==> src/rtl/goertzel_ctrl_pkg.sv <==
// rtl/goertzel_ctrl_pkg.sv - shared types and helpers for the Goertzel channel scan controller
package goertzel_ctrl_pkg;

    localparam int DEF_POWER_W = 32;

    typedef enum logic [2:0] {
        S_IDLE,
        S_SETTLE,
        S_START,
        S_WAIT,
        S_STORE,
        S_PUBLISH
    } scan_state_t;

    function automatic int ch_w(input int n);
        return (n < 2) ? 1 : $clog2(n);
    endfunction

endpackage

==> src/rtl/scan_peak_tracker.sv <==
// rtl/scan_peak_tracker.sv - running peak value/index register with strict-greater update
module scan_peak_tracker #(
    parameter int VAL_W = 32,
    parameter int IDX_W = 2
) (
    input  logic             clk,
    input  logic             rst,
    input  logic             clr_i,
    input  logic             en_i,
    input  logic             first_i,
    input  logic [VAL_W-1:0] val_i,
    input  logic [IDX_W-1:0] idx_i,
    output logic [VAL_W-1:0] peak_o,
    output logic [IDX_W-1:0] peak_idx_o
);

    logic [VAL_W-1:0] peak_q, peak_d;
    logic [IDX_W-1:0] idx_q, idx_d;

    // Strict compare keeps the lowest index on ties; first_i seeds unconditionally.
    always_comb begin
        peak_d = peak_q;
        idx_d  = idx_q;
        if (clr_i) begin
            peak_d = '0;
            idx_d  = '0;
        end else if (en_i && (first_i || (val_i > peak_q))) begin
            peak_d = val_i;
            idx_d  = idx_i;
        end
    end

    always_ff @(posedge clk or posedge rst) begin
        if (rst) begin
            peak_q <= '0;
            idx_q  <= '0;
        end else begin
            peak_q <= peak_d;
            idx_q  <= idx_d;
        end
    end

    assign peak_o     = peak_q;
    assign peak_idx_o = idx_q;

endmodule

==> src/rtl/goertzel_scan_ctrl.sv <==
// rtl/goertzel_scan_ctrl.sv - round-robin sequencer sharing one Goertzel engine across channels
module goertzel_scan_ctrl
    import goertzel_ctrl_pkg::*;
#(
    parameter int NUM_CH         = 3,
    parameter int SETTLE_CYCLES  = 4,
    parameter int TIMEOUT_CYCLES = 1048576,
    parameter int POWER_W        = DEF_POWER_W,
    localparam int CH_W          = ch_w(NUM_CH)
) (
    input  logic                      clk,
    input  logic                      rst,
    input  logic                      enable_i,
    output logic [CH_W-1:0]           ch_sel_o,
    output logic                      eng_start_o,
    output logic                      eng_clr_o,
    input  logic                      eng_done_i,
    input  logic [POWER_W-1:0]        eng_power_i,
    output logic [NUM_CH*POWER_W-1:0] powers_o,
    output logic [CH_W-1:0]           peak_ch_o,
    output logic [POWER_W-1:0]        peak_power_o,
    output logic [NUM_CH-1:0]         timeout_o,
    output logic                      frame_valid_o,
    output logic                      busy_o
);

    localparam int SET_W = $clog2(SETTLE_CYCLES + 1);
    localparam int TMO_W = (TIMEOUT_CYCLES < 2) ? 1 : $clog2(TIMEOUT_CYCLES);

    scan_state_t state_q, state_d;
    logic [CH_W-1:0]    ch_q, ch_d;
    logic [SET_W-1:0]   settle_q, settle_d;
    logic [TMO_W-1:0]   tmo_cnt_q, tmo_cnt_d;
    logic [NUM_CH-1:0]  tmo_q, tmo_d;
    logic [POWER_W-1:0] scratch_q [NUM_CH];

    logic               cap_en;
    logic [POWER_W-1:0] cap_val;
    logic               pk_clr, pk_en, publish;
    logic [POWER_W-1:0] pk_val;
    logic [CH_W-1:0]    pk_idx;

    logic [NUM_CH*POWER_W-1:0] powers_q;
    logic [CH_W-1:0]           peak_ch_q;
    logic [POWER_W-1:0]        peak_power_q;
    logic [NUM_CH-1:0]         timeout_q;
    logic                      frame_valid_q;

    always_comb begin
        state_d     = state_q;
        ch_d        = ch_q;
        settle_d    = settle_q;
        tmo_cnt_d   = tmo_cnt_q;
        tmo_d       = tmo_q;
        cap_en      = 1'b0;
        cap_val     = eng_power_i;
        eng_start_o = 1'b0;
        eng_clr_o   = 1'b0;
        pk_clr      = 1'b0;
        pk_en       = 1'b0;
        publish     = 1'b0;
        case (state_q)
            S_IDLE: begin
                if (enable_i) begin
                    ch_d     = '0;
                    settle_d = SET_W'(SETTLE_CYCLES);
                    tmo_d    = '0;
                    pk_clr   = 1'b1;
                    state_d  = S_SETTLE;
                end
            end
            S_SETTLE: begin
                settle_d = settle_q - SET_W'(1);
                if (settle_q == SET_W'(1)) begin
                    state_d = S_START;
                end
            end
            S_START: begin
                eng_start_o = 1'b1;
                tmo_cnt_d   = '0;
                state_d     = S_WAIT;
            end
            S_WAIT: begin
                // A done landing on the terminal count is still a valid answer.
                if (eng_done_i) begin
                    cap_en  = 1'b1;
                    state_d = S_STORE;
                end else if (tmo_cnt_q == TMO_W'(TIMEOUT_CYCLES - 1)) begin
                    cap_en      = 1'b1;
                    cap_val     = '0;
                    tmo_d[ch_q] = 1'b1;
                    eng_clr_o   = 1'b1;
                    state_d     = S_STORE;
                end else begin
                    tmo_cnt_d = tmo_cnt_q + TMO_W'(1);
                end
            end
            S_STORE: begin
                pk_en = 1'b1;
                if (ch_q == CH_W'(NUM_CH - 1)) begin
                    state_d = S_PUBLISH;
                end else begin
                    ch_d     = ch_q + CH_W'(1);
                    settle_d = SET_W'(SETTLE_CYCLES);
                    state_d  = S_SETTLE;
                end
            end
            S_PUBLISH: begin
                publish = 1'b1;
                ch_d    = '0;
                if (enable_i) begin
                    settle_d = SET_W'(SETTLE_CYCLES);
                    tmo_d    = '0;
                    pk_clr   = 1'b1;
                    state_d  = S_SETTLE;
                end else begin
                    state_d = S_IDLE;
                end
            end
            default: state_d = S_IDLE;
        endcase
    end

    always_ff @(posedge clk or posedge rst) begin
        if (rst) begin
            state_q       <= S_IDLE;
            ch_q          <= '0;
            settle_q      <= '0;
            tmo_cnt_q     <= '0;
            tmo_q         <= '0;
            powers_q      <= '0;
            peak_ch_q     <= '0;
            peak_power_q  <= '0;
            timeout_q     <= '0;
            frame_valid_q <= 1'b0;
            for (int i = 0; i < NUM_CH; i++) begin
                scratch_q[i] <= '0;
            end
        end else begin
            state_q       <= state_d;
            ch_q          <= ch_d;
            settle_q      <= settle_d;
            tmo_cnt_q     <= tmo_cnt_d;
            tmo_q         <= tmo_d;
            frame_valid_q <= publish;
            if (cap_en) begin
                scratch_q[ch_q] <= cap_val;
            end
            // Frame outputs and the valid pulse change together on the PUBLISH exit edge.
            if (publish) begin
                for (int i = 0; i < NUM_CH; i++) begin
                    powers_q[i*POWER_W +: POWER_W] <= scratch_q[i];
                end
                timeout_q    <= tmo_q;
                peak_ch_q    <= pk_idx;
                peak_power_q <= pk_val;
            end
        end
    end

    scan_peak_tracker #(
        .VAL_W (POWER_W),
        .IDX_W (CH_W)
    ) u_peak (
        .clk        (clk),
        .rst        (rst),
        .clr_i      (pk_clr),
        .en_i       (pk_en),
        .first_i    (ch_q == '0),
        .val_i      (scratch_q[ch_q]),
        .idx_i      (ch_q),
        .peak_o     (pk_val),
        .peak_idx_o (pk_idx)
    );

    assign ch_sel_o      = ch_q;
    assign powers_o      = powers_q;
    assign peak_ch_o     = peak_ch_q;
    assign peak_power_o  = peak_power_q;
    assign timeout_o     = timeout_q;
    assign frame_valid_o = frame_valid_q;
    assign busy_o        = (state_q != S_IDLE);

endmodule

==> config.mk <==
export PLATFORM = ihp-sg13g2
export DESIGN_NAME = goertzel_scan_ctrl
export DESIGN_NICKNAME = d
export VERILOG_FILES = /design/src/rtl/goertzel_ctrl_pkg.sv /design/src/rtl/scan_peak_tracker.sv /design/src/rtl/goertzel_scan_ctrl.sv
export SDC_FILE = /design/constraint.sdc
export NUM_CORES = 1
export LEC_CHECK = 0
export BUFFER_PORTS_ARGS = -buffer_cell sg13g2_buf_2
export CAP_MARGIN = 20
export CORE_MARGIN = 20
export CORE_UTILIZATION = 35
export DETAILED_ROUTE_END_ITERATION = 6
export GPL_TIMING_DRIVEN = 0
export PLACE_DENSITY = 0.53
export SETUP_SLACK_MARGIN = 0.3
export SYNTH_ARGS = -nofsm -noshare
export SYNTH_HDL_FRONTEND = slang
export SYNTH_SLANG_ARGS = --single-unit
export TNS_END_PERCENT = 1
==> constraint.sdc <==
create_clock -name clk -period 6.1 [get_ports clk]
set_clock_uncertainty 0.15 [all_clocks]
set_input_delay 1.22 -clock clk [delete_from_list [all_inputs] [get_ports clk]]
set_output_delay 1.22 -clock clk [all_outputs]
set_load 0.02 [all_outputs]
; Word-level counts from Yosys, hierarchy flattened
; Index checks and enable logic that the tools add are counted.
[word_totals]
latch_bits = 0
reg_bits = 295
output_inout_bits = 139
rom_bits = 0
mem_bits_rw = 0
memories = 0
[op_classes]
order_cmp = 5
addsub = 3
mul = 0
div_mod_pow = 0
reduce_logical = 18
n_bitwise = 2
n_shift = 0
n_mux = 45
eq_ne = 16
[ops]
columns = op, n
row1 = 32-bit 2-to-1 mux, 8
row2 = 96-bit bitwise mux, 1
row3 = 32-bit binary-select mux with 2-bit select, 1
row4 = 32-bit demux with 2-bit select, 1
row5 = 20-bit 2-to-1 mux, 2
row6 = 20-bit one-hot mux with 2 select lines, 1
row7 = 32-bit > comparator, 1
row8 = 3-bit 2-to-1 mux, 10
row9 = "20-bit by 1-bit adder with 20-bit output, second input constant", 1
row10 = "20-bit equality test, second input constant", 1
row11 = 3-bit one-hot mux with 6 select lines, 1
row12 = 1-bit 2-to-1 mux, 12
row13 = "2-bit != test, second input constant", 6
row14 = 3-bit AND reduction, 4
row15 = 3-bit one-hot mux with 3 select lines, 1
row16 = 3-bit nonzero test, 3
row17 = 2-bit 2-to-1 mux, 4
row18 = "3-bit by 1-bit equality test with 1-bit output, second input constant", 2
row19 = "3-bit by 2-bit equality test with 1-bit output, second input constant", 2
row20 = "3-bit equality test, second input constant", 2
row21 = 2-bit one-hot mux with 3 select lines, 1
row22 = 3-bit one-hot mux with 2 select lines, 1
row23 = 2-bit nonzero test, 3
row24 = 4-bit AND reduction, 1
row25 = 17 further kinds, 19

; Logic depth before layout (Yosys ltp)
; Gate-level depths: netlist of the first run.
[logic_depth]
ltp_word = 9
mapped_depth = 15
ltp_nobuf = 11

; Cells and area by module
; Synthesis of the first run repeated with hierarchy kept, for this count alone.
[hier_totals]
cells_unflattened = 1431
area_unflattened_um2 = 26475.6
[modules_own_cells]
columns = mod, area_per_inst_um2, n_inst, cells_each
row1 = goertzel_scan_ctrl, 20972.6, 1, 1013
row2 = scan_peak_tracker, 5503.0, 1, 418

; Worst setup path after synthesis of the first run
; Ideal clock, no wire load.
[synth_path]
path_kind = register to output
startpoint = register tmo_cnt_q[0]
endpoint = output port eng_clr_o
setup_slack_ps = 3014
t_required_ps = 4730
arrival_time_ps = 1716
stages_incl_launch_ff = 14
path_buffers = 4
path_cell_list = dfrbpq_1 buf_8 and4_1 buf_8 nand4_1 buf_4 nor4_2 nand3_1 nor2_2 and3_2 and2_2 nand3_1 buf_4 inv_4
[synth_between]
elab_chain_len = 4
[synth_lines]
columns = element, line
row1 = from (decl), goertzel_scan_ctrl.sv:33  ; logic [TMO_W-1:0] tmo_cnt_q, tmo_cnt_d;
row2 = from (signal assigned), goertzel_scan_ctrl.sv:143  ; tmo_cnt_q <= tmo_cnt_d;
row3 = 20-bit equality test, goertzel_scan_ctrl.sv:88  ; end else if (tmo_cnt_q == TMO_W'(TIMEOUT_CYCLES - 1)) begin
row4 = 1-bit 2-to-1 mux, goertzel_scan_ctrl.sv:88
row5 = 1-bit 2-to-1 mux, goertzel_scan_ctrl.sv:85  ; if (eng_done_i) begin
row6 = 1-bit 2-to-1 mux, goertzel_scan_ctrl.sv:62  ; case (state_q)
row7 = to (decl), goertzel_scan_ctrl.sv:16  ; output logic eng_clr_o,
; No other way between the ends.

; Final worst setup path of the first run
; Same ends and word-level chain as after synthesis.

==> results of run 1 <==
==> layout make-up <==
cell class	instances	area [um^2]	area share
clock inverter	1	5.44	0.000187
multi-input combinational	799	8970	0.308
timing repair buffer	297	2470	0.0849
buffer	86	956	0.0329
inverter	36	205	0.00705
sequential	295	14500	0.497
clock buffer	49	2030	0.0697
==> logic make-up after synthesis <==
family,after synthesis,synth area share
and+or+nand+nor,340,0.119
muxes,164,0.121
buffers and inverters,122,0.0472
AOI/OAI and AO/OA,266,0.108
DFF,295,0.588
xor gates and xnor gates,29,0.0171
==> layout by cell type (no fill, tap or decap) <==
master and instances:
a21o_1 38, a21oi_1 23, a21oi_2 1, a221oi_1 7, a22oi_1 34, and2_1 11, and2_2 1, and3_1 2
and3_2 1, and4_1 5, buf_1 186, buf_16 43, buf_2 179, buf_4 4, buf_8 20, dfrbpq_1 295
inv_1 34, inv_2 2, inv_4 1, mux2_1 164, nand2_1 141, nand2_2 30, nand2b_1 5, nand3_1 16
nand3b_1 1, nand4_1 11, nor2_1 39, nor2_2 1, nor2b_1 15, nor3_1 41, nor4_1 7, nor4_2 2
o21ai_1 163, or2_1 10, or4_1 1, xnor2_1 17, xor2_1 12
==> worst max-delay path, stage by stage (launching register included) <==
cell	delay, ns
dfrbpq_1	0.18
buf_8	0.08
and4_1	0.16
buf_8	0.09
nand4_1	0.12
buf_4	0.12
nor4_2	0.26
nand3_1	0.22
nor2_2	0.14
and3_2	0.18
and2_2	0.12
nand3_1	0.09
buf_4	0.17
inv_4	0.05
buf_2	0.11
==> per-layer routing <==
| layer | GRT usage | part of all wire |
|---|---|---|
| Metal2 | 0.193 | 0.48 |
| Metal3 | 0.154 | 0.50 |
| Metal4 | 0.000183 | 0.021 |
| Metal5 | 0 | 0.000080 |
==> final timing paths <==
path / end / slack, ns / start / cells after the start
worst max register to register: u_peak.peak_o[21]$_DFFE_PP0P_ / 2.49 / ch_sel_o[1]$_DFFE_PP0P_ / 17
max in group asynchronous: peak_power_o[25]$_DFFE_PP0P_ / 3.71 / rst / 6
worst max-delay path: eng_clr_o / 2.34 / tmo_cnt_q[0]$_DFFE_PP0P_ / 14
min in group asynchronous: scratch_q[82]$_DFFE_PP0P_ / 1.34 / rst / 4
worst min register to register: peak_power_o[1]$_DFFE_PP0P_ / 0.13 / peak_power_o[1]$_DFFE_PP0P_ / 2
worst min-delay path: peak_power_o[1]$_DFFE_PP0P_ / 0.13 / peak_power_o[1]$_DFFE_PP0P_ / 2
==> where the power goes <==
group	total [uW]	switching [uW]	internal, uW
combinational	1880	1070	803
sequential	3700	275	3430
clock	1640	580	1060
==> through the flow <==
| stage | std cells | area [um^2] | setup WS (ns) |
|---|---|---|---|
| 2_1_floorplan | 1216 | 24600 | 2.01 |
| 3_3_place_gp | 1390 | 26200 | 0.739 |
| 3_5_place_dp | 1513 | 27100 | 2.56 |
| 4_1_cts | 1563 | 29100 | 2.30 |
| 5_1_grt | 1563 | 29100 | 2.17 |
| 6_report | 1563 | 29100 | 2.34 |
==> state kept, by name (all words and copies together), names as in the netlist <==
name	count
u_peak.peak_o	32
scratch_q	96
state_q	3
settle_q	3
peak_power_o	32
timeout_o	3
frame_valid_o	1
peak_ch_o	2
tmo_cnt_q	20
powers_o	96
u_peak.peak_idx_o	2
ch_sel_o	2
tmo_q	3
==> metrics.txt, run 1 <==
# TYPE chip_impl_metric gauge
chip_impl_info{name="cts_root_buf",value="buf_8"} 1
chip_impl_metric{name="layout_min_cycle_time",unit="ns"} 3.76
chip_impl_metric{name="grt_antenna_before_repair",unit=""} 0
chip_impl_metric{name="io-pin-count",unit=""} 175
chip_impl_metric{name="viasPerCell",unit=""} 6.67
chip_impl_metric{name="hold_violations",unit=""} 0
chip_impl_metric{name="layout.core_utilization",unit=""} 0.422
chip_impl_metric{name="cts_repair_resize_count",unit=""} 0
chip_impl_metric{name="ys_seq_area_frac",unit=""} 0.588
chip_impl_metric{name="placeableCoreArea",unit="um^2"} 69000
chip_impl_metric{name="drive_above_1_share",unit=""} 0.182
chip_impl_metric{name="finish.net_count",unit=""} 1597
chip_impl_info{name="path_class",value="register to primary output"} 1
chip_impl_metric{name="max_cap_violations",unit=""} 0
chip_impl_info{name="tritoncts",value="done"} 1
chip_impl_metric{name="cts-root-to-sink-buffers",unit=""} 3
chip_impl_metric{name="globalRouteOverflowTotal",unit=""} 0
chip_impl_metric{name="drc_errors",unit=""} 0
chip_impl_metric{name="timing.hold.ws",unit="ns"} 0.131
chip_impl_metric{name="synth_warnings",unit=""} 1
chip_impl_metric{name="grt_max_degree",unit=""} 9
chip_impl_metric{name="report.power.total",unit="uW"} 7220
chip_impl_metric{name="dp.final_hpwl",unit="mm"} 48.9
chip_impl_metric{name="clock_transition_at_path_regs",unit="ns"} 0.03
chip_impl_metric{name="synth.net_count",unit=""} 1252
chip_impl_metric{name="floorplan.die.width",unit="um"} 305
chip_impl_metric{name="routed-via-count",unit=""} 10400
chip_impl_metric{name="power-per-cell-area",unit="nW/um^2"} 248
chip_impl_metric{name="die_height",unit="um"} 305
chip_impl_metric{name="synth_seq_cells",unit=""} 295
chip_impl_metric{name="number_of_max_fanout_violations_in_the_final_report",unit=""} 0
chip_impl_metric{name="post_cts_setup_inserts",unit=""} 0
chip_impl_metric{name="num_antenna_cells",unit=""} 0
chip_impl_metric{name="clkLatencyLatePin",unit="ns"} 0.32
chip_impl_metric{name="wl",unit="mm"} 62.3
chip_impl_metric{name="cp_data_required_time",unit="ns"} 4.73
chip_impl_metric{name="routed_wire_length_per_instance",unit="um"} 39.9
chip_impl_metric{name="setup_violations",unit=""} 0
chip_impl_metric{name="synth_top_area_share",unit=""} 0.588
chip_impl_metric{name="achievable-frequency",unit="MHz"} 266
chip_impl_metric{name="synth.distinct_cells",unit=""} 37
chip_impl_info{name="synth_commonest_cells",value="dfrbpq_1, mux2_1, o21ai_1"} 1
chip_impl_metric{name="path_max_fanout",unit=""} 7
chip_impl_metric{name="initial_core_util",unit=""} 0.356
chip_impl_metric{name="wl_metal4",unit="mm"} 1.28
chip_impl_metric{name="detailroute.wirelength.metal3",unit="mm"} 31.1
chip_impl_info{name="synthMostInstantiatedCell",value="dfrbpq_1"} 1
chip_impl_metric{name="tap_cells",unit=""} 0
chip_impl_metric{name="post_synth_instance_area",unit="um^2"} 24600
chip_impl_metric{name="syn-mean-instance-area",unit="um^2"} 20.2
chip_impl_metric{name="dieArea",unit="um^2"} 93000
chip_impl_metric{name="flow.area_growth_from_synthesis",unit="%"} 18.3
chip_impl_metric{name="slew_violations",unit=""} 0
chip_impl_info{name="netlist.top_cell.by_area",value="dfrbpq_1"} 1
chip_impl_metric{name="drt_iter0_markers",unit=""} 516
chip_impl_metric{name="grt_pass1_wl",unit="mm"} 89.3
chip_impl_metric{name="cts_sink_count",unit=""} 295
chip_impl_metric{name="htreeDepth",unit=""} 3
chip_impl_metric{name="filler_instances",unit=""} 4105
chip_impl_metric{name="wl_metal2",unit="mm"} 29.9
chip_impl_metric{name="timing.final.crit_share",unit=""} 0.617
chip_impl_metric{name="postRouteAntennaNets",unit=""} 0
chip_impl_info{name="status",value="complete, no violations"} 1
chip_impl_metric{name="routabilityCongestion",unit=""} 0.517
chip_impl_metric{name="via_count_of_the_first_global_routing_pass",unit=""} 11000
chip_impl_info{name="netlist_top_cells_area",value="dfrbpq_1, mux2_1, o21ai_1"} 1
chip_impl_metric{name="final_total_negative_setup_slack",unit="ns"} 0
chip_impl_info{name="start_kind",value="register"} 1
chip_impl_info{name="timing.critical_path.to_type",value="primary output"} 1
chip_impl_metric{name="vdd_ir_drop_max",unit="mV"} 1.96
chip_impl_metric{name="drt-pass1-iter-count",unit=""} 5
chip_impl_metric{name="slew-limit-headroom",unit=""} 0.832
chip_impl_metric{name="arrival",unit="ns"} 2.39
chip_impl_info{name="rsz0062_at_grt",value="no"} 1
chip_impl_metric{name="cts_hold_buffers",unit=""} 0
chip_impl_info{name="ys_dominant_reg_cell",value="dfrbpq_1"} 1
chip_impl_metric{name="portBuffers",unit=""} 174
chip_impl_metric{name="inserted_clock_buffers",unit=""} 46
chip_impl_info{name="hold_class",value="register to register"} 1
chip_impl_metric{name="power_leakage",unit="uW"} 2.69
chip_impl_metric{name="tightestPinTransition",unit="ns"} 0.422
chip_impl_metric{name="post_synth_inst_count",unit=""} 1216
chip_impl_metric{name="floorplan.rows",unit=""} 69
chip_impl_metric{name="grt_util_all_layers",unit=""} 0.0860
Power figures use the tool's default switching activity.
==> inputs of run 2 (changes only) <==
- ABC_AREA: not set -> 1
- PLACE_DENSITY: 0.53 -> 0.51
- clock period: 6.1 -> 3.6 ns (I/O delays scaled with it)
==> run 2 against run 1 <==
  * Sequential power grew 75%
  * Final area up 2.4%
  * Combinational power is 64% higher
  * Critical path type is now register to register
==> metrics.txt, run 2 <==
# TYPE chip_impl_metric gauge
chip_impl_info{name="tritoncts",value="done"} 1
chip_impl_metric{name="hold_violations",unit=""} 0
chip_impl_metric{name="dp.final_hpwl",unit="mm"} 51.2
chip_impl_metric{name="largest_stage_delay_worst_path",unit="ns"} 0.19
chip_impl_info{name="timing.critical_path.to_type",value="register"} 1
chip_impl_metric{name="post_synth_inst_count",unit=""} 1480
chip_impl_metric{name="grt_antenna_before_repair",unit=""} 0
chip_impl_metric{name="drt-pass1-iter-count",unit=""} 4
chip_impl_metric{name="routabilityCongestion",unit=""} 0.506
chip_impl_metric{name="finish.net_count",unit=""} 1913
chip_impl_metric{name="htreeDepth",unit=""} 3
chip_impl_metric{name="inserted_clock_buffers",unit=""} 46
chip_impl_metric{name="viasPerCell",unit=""} 6.08
chip_impl_metric{name="grt_pass1_wl",unit="mm"} 93.1
chip_impl_metric{name="clock_transition_at_path_regs",unit="ns"} 0.03
chip_impl_metric{name="floorplan.rows",unit=""} 69
chip_impl_metric{name="arrival",unit="ns"} 3.32
chip_impl_metric{name="achievable-frequency",unit="MHz"} 305
chip_impl_metric{name="synth_top_area_share",unit=""} 0.583
chip_impl_metric{name="portBuffers",unit=""} 174
chip_impl_metric{name="timing.final.crit_share",unit=""} 0.910
chip_impl_metric{name="drive_above_1_share",unit=""} 0.156
chip_impl_metric{name="via_count_of_the_first_global_routing_pass",unit=""} 11600
chip_impl_metric{name="grt_util_all_layers",unit=""} 0.0897
chip_impl_metric{name="place_worst_setup_slack",unit="ns"} -0.0913
chip_impl_metric{name="syn-mean-instance-area",unit="um^2"} 16.7
chip_impl_metric{name="drc_errors",unit=""} 0
chip_impl_metric{name="ys_seq_area_frac",unit=""} 0.583
chip_impl_metric{name="setup_violations",unit=""} 0
chip_impl_info{name="netlist.top_cell.by_area",value="dfrbpq_1"} 1
chip_impl_metric{name="tightestPinTransition",unit="ns"} 0.411
chip_impl_metric{name="initial_core_util",unit=""} 0.358
chip_impl_metric{name="tap_cells",unit=""} 0
chip_impl_metric{name="synth_xor_xnor_area_share",unit=""} 0.00176
chip_impl_metric{name="report.power.total",unit="uW"} 12300
chip_impl_info{name="start_kind",value="register"} 1
chip_impl_metric{name="globalRouteOverflowTotal",unit=""} 0
chip_impl_metric{name="layout_min_cycle_time",unit="ns"} 3.27
chip_impl_metric{name="drt_iter0_markers",unit=""} 571
chip_impl_metric{name="number_of_max_fanout_violations_in_the_final_report",unit=""} 0
chip_impl_metric{name="synth.net_count",unit=""} 1516
chip_impl_info{name="path_class",value="register to register"} 1
chip_impl_metric{name="routed-via-count",unit=""} 11400
chip_impl_metric{name="io-pin-count",unit=""} 175
chip_impl_metric{name="die_height",unit="um"} 306
chip_impl_metric{name="synth_compound_area_frac",unit=""} 0.0421
chip_impl_metric{name="synth_warnings",unit=""} 1
chip_impl_metric{name="post_synth_instance_area",unit="um^2"} 24800
chip_impl_metric{name="timing.hold.ws",unit="ns"} 0.134
chip_impl_metric{name="floorplan.die.width",unit="um"} 306
chip_impl_metric{name="synth_simple_gate_area_frac",unit=""} 0.255
chip_impl_metric{name="final_total_negative_setup_slack",unit="ns"} 0
chip_impl_metric{name="slew_violations",unit=""} 0
chip_impl_metric{name="clkLatencyLatePin",unit="ns"} 0.31
chip_impl_metric{name="synth_seq_cells",unit=""} 295
chip_impl_metric{name="routed_wire_length_per_instance",unit="um"} 35.2
chip_impl_info{name="cts_root_buf",value="buf_8"} 1
chip_impl_info{name="crit_top_cell",value="buf_1"} 1
chip_impl_info{name="status",value="complete, no violations"} 1
chip_impl_metric{name="postRouteAntennaNets",unit=""} 0
chip_impl_metric{name="filler_instances",unit=""} 4188
chip_impl_metric{name="finalWorstSetupSlack",unit="ns"} 0.326
chip_impl_metric{name="num_antenna_cells",unit=""} 0
chip_impl_metric{name="multi_input_comb_area",unit="um^2"} 9070
chip_impl_metric{name="cts-root-to-sink-buffers",unit=""} 3
chip_impl_info{name="worst_path_max_delay_cell",value="dfrbpq_2"} 1
chip_impl_info{name="layout_commonest_cell",value="nand2_1"} 1
chip_impl_metric{name="multiplexer_share_of_the_synthesized_area",unit=""} 0.0659
chip_impl_metric{name="final_cell_area_excluding_filler_cells",unit="um^2"} 29800
chip_impl_info{name="ys_dominant_reg_cell",value="dfrbpq_1"} 1
chip_impl_metric{name="cp_data_required_time",unit="ns"} 3.64
chip_impl_metric{name="power-per-cell-area",unit="nW/um^2"} 414
chip_impl_metric{name="cts_sink_count",unit=""} 295
chip_impl_metric{name="seq_area",unit="um^2"} 14500
chip_impl_metric{name="wl",unit="mm"} 66.1
chip_impl_info{name="crit-reg2reg-launch",value="tmo_cnt_q[0]$_DFFE_PP0P_"} 1
chip_impl_metric{name="grt_max_degree",unit=""} 9
chip_impl_info{name="synth_comb_area_leader",value="simple AND/OR/NAND/NOR gates"} 1
chip_impl_metric{name="dieArea",unit="um^2"} 93700
chip_impl_metric{name="cts_hold_buffers",unit=""} 0
chip_impl_info{name="worst_hold_startpoint",value="peak_power_o[19]$_DFFE_PP0P_"} 1
chip_impl_info{name="rsz0062_at_grt",value="yes"} 1
chip_impl_info{name="layout.cells.most_common_list",value="nand2_1, dfrbpq_1, buf_1"} 1
chip_impl_metric{name="hold_path_depth",unit=""} 2
chip_impl_metric{name="vdd_ir_drop_max",unit="mV"} 9.93
chip_impl_metric{name="placeableCoreArea",unit="um^2"} 69200
chip_impl_metric{name="synth.distinct_cells",unit=""} 27
chip_impl_info{name="netlist_top_cells_area",value="dfrbpq_1, nand2_1, mux2_1"} 1
chip_impl_metric{name="flow.area_growth_from_synthesis",unit="%"} 20.3
chip_impl_info{name="synthMostInstantiatedCell",value="nand2_1"} 1
chip_impl_info{name="hold_class",value="register to register"} 1
chip_impl_info{name="synth_commonest_cells",value="nand2_1, dfrbpq_1, mux2_1"} 1
chip_impl_info{name="worst_setup_path_startpoint",value="tmo_cnt_q[0]$_DFFE_PP0P_"} 1
chip_impl_metric{name="worst-r2r-cell-count",unit=""} 40
chip_impl_metric{name="slew-limit-headroom",unit=""} 0.836
chip_impl_metric{name="placed_cell_area",unit="um^2"} 27200
chip_impl_metric{name="max_cap_violations",unit=""} 0
chip_impl_metric{name="path_max_fanout",unit=""} 3
chip_impl_metric{name="power_leakage",unit="uW"} 2.64
-- run 2: cell type report --
cell class / count / area share
sequential: 295 / 0.485
clock buffer: 49 / 0.0680
buffer: 82 / 0.0272
inverter: 89 / 0.0166
timing repair buffer: 349 / 0.0981
clock inverter: 1 / 0.000183
multi-input combinational: 1014 / 0.305
-- run 2: worst max-delay path: cells and delay by family (launching register included) --
family | cells | cell delay, ns
buffers and inverters | 33 | 2.26
flip-flops | 1 | 0.19
AND/OR/NAND/NOR | 7 | 0.55
-- run 2: where the power goes --
part	internal (uW)	switching, uW
Combinational	1180	1910
Clock	1790	980
Sequential	6020	446
-- run 2: logic make-up (layout without fill, tap and decap cells) --
family / Yosys count / in the layout
DFF: 295 / 295
AOI/OAI and AO/OA: 109 / 109
and+or+nand+nor: 812 / 812
muxes: 90 / 90
xor gates and xnor gates: 3 / 3
buffers and inverters: 171 / 570
-- run 2: per-stage QoR --
stage,util,cells
final,0.430,1879
after global routing,0.430,1879
after CTS,0.423,1827
after detailed placement,0.393,1773
after global placement,0.381,1654
after floorplan,-,1480
-- run 2: final timing paths --
path                                                     end  slack (ns)
worst max-delay path                tmo_cnt_q[7]$_DFFE_PP0P_        0.33
worst max register to register      tmo_cnt_q[7]$_DFFE_PP0P_        0.33
min in group asynchronous          scratch_q[87]$_DFFE_PP0P_        0.72
worst min register to register  peak_power_o[19]$_DFFE_PP0P_        0.13
max in group asynchronous           scratch_q[3]$_DFFE_PP0P_        1.81
worst min-delay path            peak_power_o[19]$_DFFE_PP0P_        0.13
-- run 2: metal layers --
layer	wire length, um	GRT usage
Metal2	32200	0.202
Metal5	0	0
Metal4	1830	0.00232
Metal3	32100	0.158
-- run 2: what timing repair did --
item | in CTS | in global routing
setup endpoints to repair | 35 | 33
pin swaps | 6 | 14
gates resized for setup | 10 | 23
setup buffers | 4 | 52
==> inputs of run 3 (changes only) <==
- CAP_MARGIN: 20 -> 10
- PLACE_DENSITY: 0.51 -> not set
==> run 3 against run 2 <==
  * Final area is 0.97% lower
  * Largest power group unchanged
  * Total power is 0.27% higher
  * Global-route usage hardly changed
  * Critical path depth is 26 lower
  * Register-to-register slack better by 0.16 ns
  * Utilization is 0.42 points lower
  * Sequential share of layout area is 0.46 points higher
  * Wire length is 0.81% lower
  * First-iteration DRC count is 2.8% lower
  * Largest cell class unchanged
  * Worst hold slack better by 0.00098 ns
  * Critical path type is now register to primary output
  * Cell count is 1.7% lower
==> metrics.txt, run 3 (synthesized netlist as in run 2, its figures left out) <==
# TYPE chip_impl_metric gauge
chip_impl_metric{name="finalWorstSetupSlack",unit="ns"} 0.447
chip_impl_metric{name="initial_core_util",unit=""} 0.358
chip_impl_metric{name="drt-pass1-iter-count",unit=""} 4
chip_impl_metric{name="timing.hold.ws",unit="ns"} 0.135
chip_impl_info{name="crit-reg2reg-launch",value="ch_sel_o[0]$_DFFE_PP0P_"} 1
chip_impl_metric{name="dieArea",unit="um^2"} 93700
chip_impl_metric{name="number_of_max_fanout_violations_in_the_final_report",unit=""} 0
chip_impl_metric{name="final_total_negative_setup_slack",unit="ns"} 0
chip_impl_metric{name="routed_wire_length_per_instance",unit="um"} 35.5
chip_impl_metric{name="flow.area_growth_from_synthesis",unit="%"} 19.1
chip_impl_info{name="start_kind",value="register"} 1
chip_impl_metric{name="timing.final.crit_share",unit=""} 0.876
chip_impl_metric{name="grt_antenna_before_repair",unit=""} 0
chip_impl_metric{name="floorplan.die.width",unit="um"} 306
chip_impl_info{name="status",value="complete, no violations"} 1
chip_impl_metric{name="die_height",unit="um"} 306
chip_impl_metric{name="inserted_clock_buffers",unit=""} 46
chip_impl_info{name="worst_hold_startpoint",value="peak_power_o[19]$_DFFE_PP0P_"} 1
chip_impl_metric{name="worst-path-buf-inv",unit=""} 4
chip_impl_info{name="layout.cells.most_common_list",value="nand2_1, dfrbpq_1, buf_2"} 1
chip_impl_metric{name="htreeDepth",unit=""} 3
chip_impl_metric{name="report.power.total",unit="uW"} 12400
chip_impl_info{name="worst_path_max_delay_cell",value="dfrbpq_1"} 1
chip_impl_metric{name="postRouteAntennaNets",unit=""} 0
chip_impl_metric{name="grt_util_all_layers",unit=""} 0.0897
chip_impl_metric{name="place_worst_setup_slack",unit="ns"} 0.0121
chip_impl_metric{name="drt_iter0_markers",unit=""} 555
chip_impl_metric{name="cts_hold_buffers",unit=""} 0
chip_impl_metric{name="largest_stage_delay_worst_path",unit="ns"} 0.22
chip_impl_metric{name="grt_max_degree",unit=""} 9
chip_impl_metric{name="vdd_ir_drop_max",unit="mV"} 22.4
chip_impl_info{name="rsz0062_at_grt",value="yes"} 1
chip_impl_info{name="timing.critical_path.to_type",value="primary output"} 1
chip_impl_metric{name="drive_above_1_share",unit=""} 0.153
chip_impl_info{name="crit_top_cell",value="nor3_2"} 1
chip_impl_metric{name="routed-via-count",unit=""} 11600
chip_impl_metric{name="drc_errors",unit=""} 0
chip_impl_metric{name="path_max_fanout",unit=""} 7
chip_impl_info{name="worst_setup_path_startpoint",value="tmo_cnt_q[0]$_DFFE_PP0P_"} 1
chip_impl_info{name="worst_path_dominant_cell_family",value="simple AND/OR/NAND/NOR gates"} 1
chip_impl_metric{name="cts_sink_count",unit=""} 295
chip_impl_info{name="hold_class",value="register to register"} 1
chip_impl_metric{name="clock_transition_at_path_regs",unit="ns"} 0.03
chip_impl_metric{name="power-per-cell-area",unit="nW/um^2"} 419
chip_impl_metric{name="slew_violations",unit=""} 0
chip_impl_metric{name="num_antenna_cells",unit=""} 0
chip_impl_metric{name="grt_pass1_wl",unit="mm"} 93.8
chip_impl_metric{name="filler_instances",unit=""} 4215
chip_impl_metric{name="dp.final_hpwl",unit="mm"} 51.8
chip_impl_metric{name="power_leakage",unit="uW"} 2.65
chip_impl_metric{name="clkLatencyLatePin",unit="ns"} 0.31
chip_impl_metric{name="setup_violations",unit=""} 0
chip_impl_metric{name="max_cap_violations",unit=""} 0
chip_impl_metric{name="wl",unit="mm"} 65.6
chip_impl_metric{name="layout.cells.non_filler",unit=""} 1847
chip_impl_metric{name="io-pin-count",unit=""} 175
chip_impl_metric{name="cp_data_required_time",unit="ns"} 2.73
chip_impl_metric{name="routabilityCongestion",unit=""} 0.516
chip_impl_info{name="cts_root_buf",value="buf_8"} 1
chip_impl_info{name="tritoncts",value="done"} 1
chip_impl_metric{name="cts-root-to-sink-buffers",unit=""} 3
chip_impl_info{name="layout_commonest_cell",value="nand2_1"} 1
chip_impl_metric{name="finish.net_count",unit=""} 1881
chip_impl_metric{name="viasPerCell",unit=""} 6.27
chip_impl_metric{name="tightestPinTransition",unit="ns"} 0.417
chip_impl_metric{name="slew-limit-headroom",unit=""} 0.834
chip_impl_metric{name="via_count_of_the_first_global_routing_pass",unit=""} 11700
chip_impl_metric{name="layout_min_cycle_time",unit="ns"} 3.15
chip_impl_info{name="path_class",value="register to primary output"} 1
chip_impl_info{name="path_cells",value="nand2_2 -> nor3_2 -> nand4_1 -> buf_2 -> nor3_2 -> nand4_1 -> nor3_2 -> nand3_1 -> nor3_2 -> nand3_1 -> nor2_2 -> buf_8 -> buf_2 -> buf_2"} 1
chip_impl_metric{name="globalRouteOverflowTotal",unit=""} 0
chip_impl_metric{name="floorplan.rows",unit=""} 69
chip_impl_metric{name="tap_cells",unit=""} 0
chip_impl_metric{name="placeableCoreArea",unit="um^2"} 69200
chip_impl_metric{name="placedCellCount",unit=""} 1776
chip_impl_metric{name="arrival",unit="ns"} 2.28
chip_impl_metric{name="portBuffers",unit=""} 174
chip_impl_metric{name="achievable-frequency",unit="MHz"} 317
chip_impl_metric{name="hold_violations",unit=""} 0
run 3: area by class of cell:
cell class / count / area [um^2] / area share
flip-flops and latches: 295 / 14500 / 0.490
multi-input cells: 1014 / 9060 / 0.307
repair buffers: 317 / 2660 / 0.0900
clock buffers: 49 / 2030 / 0.0687
plain buffers: 82 / 806 / 0.0273
inverters: 89 / 492 / 0.0167
clock inverters: 1 / 5.44 / 0.000185
run 3: worst reg2reg max path, delay by kind of cell, from the launching register on:
| family | cells | stage delay, ns |
|---|---|---|
| flops | 1 | 0.18 |
| buf+inv | 9 | 1.37 |
| compound gates | 3 | 0.38 |
| simple gates | 11 | 0.92 |
run 3: power by group:
part	switching (uW)	internal, uW
combinational	1930	1180
sequential	447	6020
clock	991	1790
run 3: metal layers:
layer / track usage / wire [um]
Metal5: 0 / 0
Metal3: 0.153 / 30900
Metal4: 0.00634 / 2990
Metal2: 0.205 / 31700
run 3: repair_timing:
item                       in CTS  in global routing
gates resized for setup         5                 15
hold endpoints to repair        0                  0
setup endpoints to repair      34                 35
setup buffers                   4                 17
pin swaps                       4                  9
run 3: path summary, 6_finish.rpt:
kind                       cells past startpoint                             to  slack [ns]
min reg2reg                                    2   peak_power_o[19]$_DFFE_PP0P_        0.14
max in group asynchronous                      7   peak_power_o[13]$_DFFE_PP0P_        1.59
max                                           14                      eng_clr_o        0.45
min                                            2   peak_power_o[19]$_DFFE_PP0P_        0.14
max reg2reg                                   23  u_peak.peak_o[26]$_DFFE_PP0P_        0.49
min in group asynchronous                      4       powers_o[69]$_DFFE_PP0P_        0.86
run 3: stage by stage:
| step | utilization | instance area [um^2] |
|---|---|---|
| after global routing | 0.426 | 29500 |
| after floorplan | - | 24800 |
| final | 0.426 | 29500 |
| after CTS | 0.423 | 29300 |
| after global placement | 0.381 | 26400 |
| after detailed placement | 0.393 | 27200 |
